[config.mk]
export PLATFORM = ihp-sg13g2
export DESIGN_NAME = complex_div_unit_controller
export DESIGN_NICKNAME = d
export VERILOG_FILES = /design/src/rtl/complex_div_unit_controller.sv
export SDC_FILE = /design/constraint.sdc
export NUM_CORES = 1
export LEC_CHECK = 0
export BUFFER_PORTS_ARGS = -buffer_cell sg13g2_buf_4
export CAP_MARGIN = 20
export CORE_AREA = 17 17 80 83
export DETAILED_ROUTE_END_ITERATION = 8
export DIE_AREA = 0 0 97 100
export MAX_ROUTING_LAYER = Metal4
export PLACE_DENSITY = 0.48
export SYNTH_ARGS = -nofsm -noshare
export SYNTH_HDL_FRONTEND = slang
export SYNTH_SLANG_ARGS = --single-unit
[constraint.sdc]
create_clock -name clk -period 1.85 [get_ports clk]
set_input_delay 0.185 -clock clk [delete_from_list [all_inputs] [get_ports clk]]
set_output_delay 0.185 -clock clk [all_outputs]
set_load 0.05 [all_outputs]
[src/rtl/complex_div_unit_controller.sv]
// Divider-ownership controller: one FREE/RESERVED/BUSY/DONE machine plus latency counter per complex lane.
// Optional macro RSD_DIV_CTRL_PROTOCOL_CHECK_EN builds the sticky protocol-violation checker.
module complex_div_unit_controller #(
   parameter int ISSUE_WIDTH = 1,
   parameter int DIV_LATENCY = 34,
   parameter int CNT_W       = $clog2(DIV_LATENCY + 1)
) (
   input  logic                   clk,
   input  logic                   rst,
   input  logic [ISSUE_WIDTH-1:0] div_acquire,
   input  logic [ISSUE_WIDTH-1:0] div_reset_from_ci,
   input  logic [ISSUE_WIDTH-1:0] div_start,
   input  logic [ISSUE_WIDTH-1:0] div_flush,
   input  logic [ISSUE_WIDTH-1:0] div_release,
   output logic [ISSUE_WIDTH-1:0] div_free,
   output logic [ISSUE_WIDTH-1:0] div_busy,
   output logic [ISSUE_WIDTH-1:0] div_finished,
   output logic                   div_protocol_error
);

   typedef enum logic [1:0] {
      s_free     = 2'd0,
      s_reserved = 2'd1,
      s_busy     = 2'd2,
      s_done     = 2'd3
   } div_state_e;

   localparam logic [CNT_W-1:0] CNT_INIT = CNT_W'(DIV_LATENCY - 1);

   div_state_e       state_q [ISSUE_WIDTH];
   div_state_e       state_d [ISSUE_WIDTH];
   logic [CNT_W-1:0] cnt_q   [ISSUE_WIDTH];
   logic [CNT_W-1:0] cnt_d   [ISSUE_WIDTH];

   always_ff @(posedge clk) begin
      if (rst) begin
         for (int unsigned i = 0; i < ISSUE_WIDTH; i++) begin
            state_q[i] <= s_free;
            cnt_q[i]   <= '0;
         end
      end else begin
         for (int unsigned i = 0; i < ISSUE_WIDTH; i++) begin
            state_q[i] <= state_d[i];
            cnt_q[i]   <= cnt_d[i];
         end
      end
   end

   // Cancel from the issue stage and post-issue flush both kill the lane from any state.
   always_comb begin
      for (int unsigned i = 0; i < ISSUE_WIDTH; i++) begin
         state_d[i] = state_q[i];
         cnt_d[i]   = cnt_q[i];
         if (div_flush[i] || div_reset_from_ci[i]) begin
            state_d[i] = s_free;
            cnt_d[i]   = '0;
         end else begin
            case (state_q[i])
               s_free: begin
                  if (div_acquire[i]) state_d[i] = s_reserved;
               end
               s_reserved: begin
                  if (div_start[i]) begin
                     state_d[i] = s_busy;
                     cnt_d[i]   = CNT_INIT;
                  end
               end
               s_busy: begin
                  if (cnt_q[i] == '0) state_d[i] = s_done;
                  else                cnt_d[i]   = cnt_q[i] - 1'b1;
               end
               s_done: begin
                  if (div_release[i]) state_d[i] = s_free;
               end
               default: begin
                  state_d[i] = s_free;
                  cnt_d[i]   = '0;
               end
            endcase
         end
      end
   end

   always_comb begin
      div_free     = '0;
      div_busy     = '0;
      div_finished = '0;
      for (int unsigned i = 0; i < ISSUE_WIDTH; i++) begin
         div_free[i]     = (state_q[i] == s_free);
         div_busy[i]     = (state_q[i] == s_busy);
         div_finished[i] = (state_q[i] == s_done);
      end
   end

`ifdef RSD_DIV_CTRL_PROTOCOL_CHECK_EN
   logic [ISSUE_WIDTH-1:0] viol;
   logic                   err_q;

   always_comb begin
      viol = '0;
      for (int unsigned i = 0; i < ISSUE_WIDTH; i++) begin
         viol[i] = (div_acquire[i] && (state_q[i] != s_free))
                || (div_start[i]   && (state_q[i] != s_reserved))
                || (div_release[i] && (state_q[i] != s_done))
                || (div_acquire[i] && div_reset_from_ci[i]);
      end
   end

   always_ff @(posedge clk) begin
      if (rst) begin
         err_q <= 1'b0;
      end else begin
         if (|viol) err_q <= 1'b1;
         for (int unsigned i = 0; i < ISSUE_WIDTH; i++) begin
            if (viol[i]) $error("div lane %0d protocol violation in state %s", i, state_q[i].name());
         end
      end
   end

   assign div_protocol_error = err_q;
`else
   assign div_protocol_error = 1'b0;
`endif

endmodule

# Word level (Yosys, flattened, before mapping)
# Memory sizes are Yosys's and may differ from the RTL's.
# Index checks and enable logic that the tools add are counted.
dict set report classes {
  addsub 1
  n_eq_ne 3
  muxes 17
  reduce_logical 5
}
# cell count
set ops {}
lappend ops {{$mux W6} 4}
lappend ops {{$mux W2} 6}
lappend ops {{$pmux W6 S2} 1}
lappend ops {{$pmux W2 S4} 1}
lappend ops {{$logic_not A6 Y1} 1}
lappend ops {{$reduce_or A6 Y1} 1}
lappend ops {{$sub A6 B1 Y6 const B} 1}
lappend ops {{$mux W1} 5}
lappend ops {{$eq A2 B2 Y1 const B} 2}
lappend ops {{$eq A2 B1 Y1 const B} 1}
lappend ops {{$logic_not A2 Y1} 1}
lappend ops {{$reduce_or A2 Y1} 1}
lappend ops {{$logic_or A1 B1 Y1} 1}
dict set report word_totals {
  ff_bits 0
  mem_bits_rw 8
  out_inout_bits 4
  n_memories 2
}
# memory words width read_ports rd_ports_with_merged_regs write_ports line_no
set mem_list {}
lappend mem_list {cnt_q 1 6 1 0 1 32} ;# logic [CNT_W-1:0] cnt_q [ISSUE_WIDTH];
lappend mem_list {state_q 1 2 1 0 1 30} ;# div_state_e state_q [ISSUE_WIDTH];

# Longest topological paths before layout
# Gate-level depths: netlist of the first run.
# An unclocked memory read counts as a cell.
dict set report depth {
  word_depth 6
  depth_mapped 4
  mapped_depth_nobuf 4
}

# Least setup slack after synthesis of the first run
# OpenSTA, ideal clock, no wires.
dict set report synth_timing {
  path_type {reg2reg}
  start {memory cnt_q[0][0] in the netlist's numbering}
  end {memory state_q[0][0] in the netlist's numbering}
  setup_time_ns 0.119
  arrival_time_ns 0.772
  required_time_ns 1.731
  slack_ns 0.959
  path_stages_with_launch 5
  period_less_slack_ns 0.891
  path_cell_list {dfrbpq_1 or3_1 or4_1 mux4_1 nor2_2}
}
dict set report synth_between {
  elab_chain_len 6
}
# item line_no
set synth_rtl {}
lappend synth_rtl {{start, declared} 32}
lappend synth_rtl {{$mem_v2 Z1 W6} --}
lappend synth_rtl {{$logic_not A6 Y1} 69} ;# if (cnt_q[i] == '0) state_d[i] = s_done;
lappend synth_rtl {{$mux W2} --}
lappend synth_rtl {{$pmux W2 S4} --}
lappend synth_rtl {{$mux W2} --}
lappend synth_rtl {{$mux W2 (no line)} --}
lappend synth_rtl {{end, declared} 30}
# Every way passes these cells.

# Final worst setup path of the first run
# Ends and elaborated chain as after synthesis.

==> results of run 1 <==
[layout make-up]
class | instances | area, um^2
inverter | 4 | 21.8
fill | 269 | 2790
timing repair buffer | 9 | 131
tie | 9 | 65.3
sequential | 8 | 392
multi-input combinational | 32 | 348
clock buffer | 3 | 27.2
[power by group through the flow]
stage	logic, mW	clock network (mW)	registers, mW
global placement	0.0185	0	0.238
CTS	0.0185	0.0728	0.234
global route	0.0201	0.0806	0.234
detailed placement	0.0185	0	0.238
floorplan	0.0103	0	0.238
finish	0.0186	0.0697	0.235
[worst max-delay path by stage]
| stage | depth (start not counted) | start | endpoint | slack (ps) |
|---|---|---|---|---|
| floorplan | 4 | cnt_q[0][0]$_SDFFE_PP0P_ | state_q[0][0]$_SDFFE_PP0P_ | 960 |
| global placement | 4 | cnt_q[0][0]$_SDFFE_PP0P_ | state_q[0][0]$_SDFFE_PP0P_ | 870 |
| detailed placement | 4 | cnt_q[0][0]$_SDFFE_PP0P_ | state_q[0][0]$_SDFFE_PP0P_ | 860 |
| CTS | 4 | cnt_q[0][0]$_SDFFE_PP0P_ | state_q[0][0]$_SDFFE_PP0P_ | 850 |
| global route | 4 | state_q[0][1]$_SDFFE_PP0P_ | cnt_q[0][4]$_SDFFE_PP0P_ | 740 |
| finish | 4 | cnt_q[0][0]$_SDFFE_PP0P_ | state_q[0][0]$_SDFFE_PP0P_ | 850 |
[layout by cell type (no fill, tap or decap)]
| cell type | instances |
|---|---|
| tielo | 1 |
| nand2_1 | 3 |
| a221oi_1 | 1 |
| nor2_2 | 1 |
| mux4_1 | 1 |
| a21oi_1 | 7 |
| nor2_1 | 3 |
| dfrbpq_1 | 8 |
| nand3b_1 | 4 |
| or3_1 | 2 |
| or4_1 | 1 |
| nand3_1 | 2 |
| nor3_1 | 1 |
| inv_1 | 4 |
| buf_4 | 9 |
| or3_2 | 1 |
| and2_1 | 2 |
| buf_2 | 3 |
| nand2b_1 | 2 |
| o21ai_1 | 1 |
| tiehi | 8 |
[logic make-up (layout without fill, tap and decap cells)]
family                 Yosys count  count (layout)  synth area share
AO/OA/AOI/OAI                    9               9             0.109
other                            2               9            0.0182
buffers and inverters            7              16            0.0545
multiplexers                     1               1            0.0477
flip-flops                       8               8             0.491
AND/OR/NAND/NOR                 22              22             0.280
[critical path: cells and delay by family, from the launching register on]
kind	cells	cell delay, ps
AND/OR/NAND/NOR	3	450
multiplexers	1	230
flip-flops	1	200
[registers in the layout, indices dropped and copies added (netlist names)]
register	flops
cnt_q	6
state_q	2
[layer usage]
metal   part of all wire  vias to the layer above  wire length [um]
Metal1                 -                      197                 -
Metal2              0.51                      142               635
Metal3              0.49                        0               616
Metal4                 0                        0                 0
Metal5                 0                        -                 0
==> results.md, run 1 <==
* CTS sink count at 8
* Post-CTS Setup Repair Bufs at 0
* Highest Clock Rate at approximately 1 GHz
* Commonest cells post-synth: 8 x dfrbpq_1, 7 x a21oi_1, 4 x inv_1, 4 x nand3b_1
* Routed Wire Length at 1.25 mm
* Peak VDD IR at 1.14 mV
* GR Util Metal2 at 0.0490
* RR Startpoint: cnt_q[0][0]$_SDFFE_PP0P_
* Yosys warnings at 1
* Pwr Total at around 0.32 mW
* Congestion Overflow GR at 0
* Top cells by area, synth: dfrbpq_1 49%, a21oi_1 8.0%, nand3b_1 6.4%
* Max-fanout violation count at 0
* Remaining DRCs at 0
* R2R depth at 4
* Placed cell area at approximately 960 um^2
* CTS buffer count at 3
* Drt pass-1 iters at 3
* Ant. Diodes at 0
* Post-synthesis cell type count at 20
* IO Pins at 11
* Worst relative slew slack at 0.891
* Post-Syn Area at about 800 um^2
* Dpl ws at between 800 and 900 ps
* HP Class: in -> reg
* Grt peak-use layer: Metal2
* Area fraction of the dominant cell type after synthesis at 0.491
* Combinational group share of total power at 0.057
* Post-synthesis cell count at 49
* Final Hold Vio Count at 0
* Buffers on Ports at 9
* Status: finished, final reports clean
* Vias at 339
* Area grow syn2layout at 23.4%
* Leakage at approximately 180 nW
* Post-route clock period utilization at 0.538
* Vias in the first global route at 364
* Max_cap viols at 0
* CTS root buf: buf_2
* Yosys reg bits at 8
* Row count at 16
* CP cell instances: or3_1 > or4_1 > mux4_1 > nor2_2
* Die X at 97 um
* Post-cts resize count at 0
* Pint at around 0.28 mW
* CP max-delay cell: or4_1
* Critical path peak fanout at 4
* P_sw at 0.0475 mW
* Die Area at around 9700 um^2
* Clk pwr share at 0.216
* H-tree depth at 1
* Post-Syn Area per Cell at 16.3 um^2
* Max incr delay on CP at 230 ps
* Post-layout util at 0.261
* CP endpoint kind: flop
* DR WL/cell at 19.2 um
* Starting Density at 0.212
* Register share of total power at 0.727
* Antenna-violating nets left at 0
* Design Area, Final at 985 um^2
* # setup viols final at 0
* Worst R2R End: state_q[0][0]$_SDFFE_PP0P_
* Violation count after the first detailed-route iteration at 25
* Sequential area share after synthesis at 0.491
* Number of instances in the placed design at 62
* Final Net Count at 74
* Ratio of cells with drive above 1 in the final layout at 0.215
* Largest net degree at the start of global routing at 9
* Switching Fraction at 0.147
* Total track usage at 0.0313
* Final setup margin at 855 ps
* Critical path arrival at between 1000 and 1500 ps
* Most frequent cell after synthesis: dfrbpq_1
* Die height at 100 um
* Worst hold endpoint: state_q[0][1]$_SDFFE_PP0P_
* Metal4 GRT Util at 0
* Worst min-delay path startpoint: div_release
* Tmin final at 995 ps
* Cts hold-fix bufs at 0
* Most used DFF post-synth: dfrbpq_1
* Worst skew pair latency at 150 ps
* Slew @ Worst Pin at roughly 270 ps
* Top cell type by total area after synthesis: dfrbpq_1
* Clock Pin Slew Worst Setup and Hold Paths at about 50 ps
* Finished Layout Cells at 65
* Crit start category: flop
* Tapcell Cnt at 0
* Worst hold margin at around 270 ps
* Antenna violations before repair at 0
* Routability cong. at 0.585
* Vias/cell at 5.22
* Detailed placer's ending HPWL at ~1000 um
* CTS tree: done
* Critical path type: reg -> reg
* Hold path depth at 4
* Worst R2R Setup Slack at 850 ps
* First-pass GRT wire length at around 2.2 mm
* CP required at 1890 ps
* Pwr dens at 328 nW/um^2
* Skew final at 0.480 ps
* CORE AREA at 3770 um^2
* RSZ-0062 raised after global routing: false
* Metal3 Usage GRT at 0.0410
* Pins over their slew limit at 0
* Longest Clk Path Bufs at 2
* Setup TNS at 0 ps
Power figures use the tool's default switching activity.
==> inputs of run 2 (changes only) <==
clock period = 1 ns   (was 1.85 ns; I/O delays follow)
==> run 2 against run 1 <==
  * Total power is 84% higher
  * Core utilization grew 1.6 points
  * Sequential share of layout area down 2.1 points
  * Hold slack got worse by 79 ps
  * Clock skew is essentially flat
  * Register-to-register slack got worse by 820 ps
  * Clock power up 79%
  * Critical path type unchanged
==> results.md, run 2 (same netlist as run 1, synthesis figures left out) <==
* Skew final at 0.884 ps
* Biggest regs: cnt_q x6, state_q x2
* First-pass GRT wire length at 2.35 mm
* Worst hold margin at approximately 190 ps
* GR Util Metal2 at 0.0554
* CTS buffer count at 3
* Final Net Count at 80
* Buffers on Ports at 9
* Crit start category: flop
* Area grow syn2layout at 30.9%
* Remaining DRCs at 0
* Number of instances in the placed design at 66
* Final Hold Vio Count at 0
* HP Class: in -> reg
* Worst skew pair latency at 150 ps
* Violation count after the first detailed-route iteration at 22
* # fillers at 269
* Most common cell after layout, fill and taps aside: buf_4
* Row count at 16
* Die Area at 9700 um^2
* Ant. Diodes at 0
* Slew @ Worst Pin at 165 ps
* Largest net degree at the start of global routing at 9
* # setup viols final at 0
* Post-route clock period utilization at 0.963
* Total track usage at 0.0337
* Routed Wire Length at 1.33 mm
* Pint at 0.511 mW
* Finished Layout Cells at 71
* Pins over their slew limit at 0
* Die X at 97 um
* Antenna-violating nets left at 0
* Vias/cell at between 5 and 6
* Multi-input logic area at 356 um^2
* Combinational group share of total power at 0.061
* CTS tree: done
* Worst relative slew slack at 0.934
* H-tree depth at 1
* Cts hold-fix bufs at 0
* Longest Clk Path Bufs at 2
* Vias at 357
* Placed cell area at roughly 990 um^2
* Worst R2R Setup Slack at approximately 37 ps
* CP endpoint kind: flop
* Status: finished, final reports clean
* Grt peak-use layer: Metal2
* CTS root buf: buf_2
* Vias in the first global route at 419
* Congestion Overflow GR at 0
* Critical Path End: cnt_q[0][0]$_SDFFE_PP0P_
* CORE AREA at 3770 um^2
* Clk pwr share at 0.210
* Antenna violations before repair at 0
* P_sw at 0.0842 mW
* Register area at 394 um^2
* Switching Fraction at 0.142
* Worst Setup SP: cnt_q[0][1]$_SDFFE_PP0P_
* Critical path type: reg -> reg
* Tmin final at 963 ps
* Starting Density at 0.212
* R2R depth at 5
* CTS sink count at 8
* Die height at ~100 um
* IO Pins at 11
* Drt pass-1 iters at 3
* Highest Clock Rate at 1.04 GHz
* Worst R2R End: cnt_q[0][0]$_SDFFE_PP0P_
* Clock Pin Slew Worst Setup and Hold Paths at 50 ps
* RSZ-0062 raised after global routing: true
* Leakage at 173 nW
* Largest Register: cnt_q
* Ratio of cells with drive above 1 in the final layout at 0.239
* RR Startpoint: cnt_q[0][1]$_SDFFE_PP0P_
* Design Area, Final at 1050 um^2
* DR WL/cell at around 19 um
* Max-fanout violation count at 0
* CP required at 1030 ps
* Critical path peak fanout at 3
* Routability cong. at ~0.58
* Peak VDD IR at 1.34 mV
* Register share of total power at 0.729
* Critical path arrival at around 990 ps
* Max_cap viols at 0
* Tapcell Cnt at 0
* Metal3 Usage GRT at 0.0422
* Most frequent cells in the layout: 10 x buf_4, 8 x tiehi, 7 x a21oi_1, 7 x dfrbpq_1, 5 x buf_1
* Metal4 GRT Util at 0
* Pwr dens at 569 nW/um^2
* Max reg flops at 6
## run 2: changes by cell type in the layout (fill, tap and decap cells not counted), sizes merged
cell and delta:
buf +6
## run 2: worst min-delay path by stage
stage,cells after the start,to,from,slack (ps)
floorplan,3,state_q[0][1]$_SDFFE_PP0P_,div_release,260
global placement,2,cnt_q[0][2]$_SDFFE_PP0P_,cnt_q[0][2]$_SDFFE_PP0P_,300
detailed placement,2,cnt_q[0][2]$_SDFFE_PP0P_,cnt_q[0][2]$_SDFFE_PP0P_,320
CTS,4,state_q[0][1]$_SDFFE_PP0P_,div_release,190
global route,4,state_q[0][1]$_SDFFE_PP0P_,div_release,200
finish,4,state_q[0][1]$_SDFFE_PP0P_,div_release,190
## run 2: routing by layer
metal | vias to the layer above | wire length (um) | part of all wire
Metal2 | 147 | 700 | 0.53
Metal1 | 210 | - | -
Metal3 | 0 | 626 | 0.47
Metal4 | 0 | 0 | 0
Metal5 | - | 0 | 0
## run 2: worst max-delay path: stages, from the launching register on
cell and delay, ps:
dfrbpq_1 190, or3_1 180, or4_1 230, buf_4 90, a21oi_1 80, a21oi_1 70
## run 2: power groups by stage
stage               clock, mW  sequential [mW]  combinational, mW
floorplan                   0            0.440             0.0191
global placement            0            0.440             0.0355
detailed placement          0            0.440             0.0358
CTS                     0.131            0.433             0.0358
global route            0.145            0.433             0.0400
finish                  0.125            0.434             0.0365
## run 2: stage by stage
stage          worst slack, ps  setup TNS (ps)  power (mW)   util
2_1_floorplan              109               0       0.459      -
3_3_place_gp              78.6               0       0.475  0.262
3_5_place_dp              54.7               0       0.475  0.262
4_1_cts                   33.2               0       0.600  0.269
5_1_grt                  -37.4           -47.7       0.618  0.277
6_report                  36.6               0       0.595  0.277
## run 2: layout make-up
class	count	area share
timing repair buffer	15	0.174
sequential	8	0.377
inverter	4	0.0208
tie	9	0.0625
clock buffer	3	0.0260
multi-input combinational	32	0.340
## run 2: what timing repair did
item / in CTS / in global routing
setup buffers: 0 / 2
hold endpoints to repair: 0 / 0
gates resized for setup: 0 / 2
endpoints found under the setup margin: 0 / 2
==> inputs of run 3 (changes only) <==
ABC_AREA = 1   (was unset)
CTS_CLUSTER_SIZE = 8   (was unset)
PLACE_DENSITY = 0.52   (was 0.48)
==> run 3 against run 2 <==
  * Total power is 2.2% higher
  * Final cell count is 44% higher
  * Global-route usage is 0.55 points higher
  * Clock-buffer cell count stayed put
  * First-iteration DRC count is 140% higher
  * Via count is 42% higher
  * Core utilization is 4.4 points higher
  * Critical endpoint is now cnt_q[0][4]$_SDFFE_PP0P_
==> results.md, run 3 <==
* Biggest regs: cnt_q x6, state_q x2
* WL Metal4 at 16 um
* Violation count after the first detailed-route iteration at 53
* Pwr dens at about 500 nW/um^2
* Max reg flops at 6
* H-tree depth at 1
* Post-synthesis cell count at 75
* Most common cell after layout, fill and taps aside: nand2_1
* Post-Syn Area per Cell at 12.5 um^2
* Worst hold margin at approximately 170 ps
* Max incr delay on CP at 190 ps
* CORE AREA at roughly 3800 um^2
* Vias at between 500 and 600
* CTS buffer count at 3
* Compound-Gate Fraction of Synth Area at 0.0965
* CP cell instances: nor3_2 > buf_1 > buf_1 > a21oi_1 > o21ai_1 > nand2_1 > nor2b_2
* Pins over their slew limit at 0
* Buffers on Ports at 9
* Starting Density at 0.249
* Most used DFF post-synth: dfrbpq_1
* Vias in the first global route at 497
* Slew @ Worst Pin at 145 ps
* Top cell type by total area after synthesis: dfrbpq_1
* HP Class: in -> reg
* Area fraction of the dominant cell type after synthesis at 0.417
* First-pass GRT wire length at 2.79 mm
* CTS sink count at 8
* Detailed placer's ending HPWL at 1.39 mm
* Congestion Overflow GR at 0
* Cts hold-fix bufs at 0
* Die height at approximately 100 um
* Metal3 routed WL at 623 um
* Antenna-violating nets left at 0
* Ratio of cells with drive above 1 in the final layout at 0.216
* Crit start category: flop
* Critical path type: reg -> reg
* CTS tree: done
* Ant. Diodes at 0
* Skew final at 4.23 ps
* CP required at 1040 ps
* Critical path peak fanout at 3
* Die X at approximately 97 um
* Vias/cell at 4.98
* Routability cong. at between 0.5 and 0.6
* Placed cell area at 1150 um^2
* Sequential area share after synthesis at 0.417
* Total track usage at 0.0391
* Largest Register: cnt_q
* Clock Pin Slew Worst Setup and Hold Paths at 50 ps
* Final Net Count at 111
* Critical path arrival at 970 ps
* Tmin final at 932 ps
* Area grow syn2layout at 28.8%
* Tapcell Cnt at 0
* Remaining DRCs at 0
* Final Hold Vio Count at 0
* Design Area, Final at about 1200 um^2
* Antenna violations before repair at 0
* IO Pins at 11
* Post-route clock period utilization at 0.932
* Max_cap viols at 0
* Highest Clock Rate at 1.07 GHz
* Final setup margin at 67.9 ps
* Max-fanout violation count at 0
* Worst relative slew slack at 0.942
* WL Metal2 at 1.06 mm
* Commonest cells post-synth: 15 x nand2_1, 12 x inv_1, 8 x dfrbpq_1
* Leakage at 163 nW
* Post-synthesis mux area share at 0
* Yosys reg bits at 8
* Post-synthesis cell type count at 17
* Worst skew pair latency at 150 ps
* Most frequent cells in the layout: 15 x nand2_1, 12 x inv_1, 9 x buf_4, 8 x dfrbpq_1, 8 x tiehi
* CP max-delay cell: dfrbpq_1
* Top sig layer: Metal4
* Dpl ws at 45.3 ps
* Drt pass-1 iters at 4
* CP endpoint kind: flop
* Largest net degree at the start of global routing at 8
* Peak VDD IR at 2.85 mV
* Routed Wire Length at 1.70 mm
* Simple-Gate Fraction of Synth Area at 0.394
* DR WL/cell at ~17 um
* Top cells by area, synth: dfrbpq_1 42%, nand2_1 12%, inv_1 6.9%
* Largest family of logic cells by synthesized area: simple AND/OR/NAND/NOR gates
* Yosys warnings at 1
* CTS root buf: buf_2
* CP most frequent cell: buf_1
* Longest Clk Path Bufs at 2
* Post-synthesis xor/xnor area fraction at 0
* Row count at 16
* Setup TNS at 0 ps
* Most frequent cell after synthesis: nand2_1
* # setup viols final at 0
* Post-Syn Area at 940 um^2
* Die Area at approximately 9700 um^2
* Status: finished, final reports clean
## run 3: final timing paths
path | endpoint | startpoint | slack, ps | cells after the start
setup / recovery | cnt_q[0][4]$_SDFFE_PP0P_ | cnt_q[0][2]$_SDFFE_PP0P_ | 70 | 7
hold / removal | state_q[0][1]$_SDFFE_PP0P_ | div_reset_from_ci | 170 | 4
hold reg to reg | cnt_q[0][5]$_SDFFE_PP0P_ | cnt_q[0][5]$_SDFFE_PP0P_ | 330 | 2
setup reg to reg | cnt_q[0][4]$_SDFFE_PP0P_ | cnt_q[0][2]$_SDFFE_PP0P_ | 70 | 7
## run 3: through the flow
step	util	cells	power, mW
2_1_floorplan	-	82	0.467
3_3_place_gp	0.305	95	0.486
3_5_place_dp	0.305	95	0.486
4_1_cts	0.312	98	0.612
5_1_grt	0.321	102	0.627
6_report	0.321	102	0.608
## run 3: final cells by class
class	count	area, um^2
multi-input cells	52	461
flip-flops and latches	8	392
fillers	267	2560
inverters	12	65.3
repair buffers	18	200
tie cells	9	65.3
clock buffers	3	27.2
## run 3: worst max-delay path, delay by kind of cell (launching register included)
kind / cells / cell delay [ps]
AOI/OAI and AO/OA: 2 / 170
and+or+nand+nor: 3 / 280
buffers and inverters: 2 / 190
DFF: 1 / 190
## run 3: kinds of logic after synthesis
family,count (synthesis)
other,2
AND/OR/NAND/NOR,42
flip-flops,8
AO/OA/AOI/OAI,10
buffers and inverters,13
## run 3: power breakdown
| group | switching [mW] | internal [mW] | total [mW] |
|---|---|---|---|
| Clock | 0.0677 | 0.0593 | 0.127 |
| Combinational | 0.0232 | 0.0218 | 0.0451 |
| Sequential | 0.00183 | 0.434 | 0.436 |
| Total | 0.0928 | 0.515 | 0.608 |
## run 3: timing repair
item / CTS / global route
setup buffers: 0 / 4
resized for setup: 0 / 2
endpoints found under the setup margin: 0 / 6
## run 3: per-layer routing
layer,global-route usage,vias to the layer above
Metal1,-,288
Metal3,0.0361,4
Metal2,0.0826,216
Metal5,-,-
Metal4,0,0
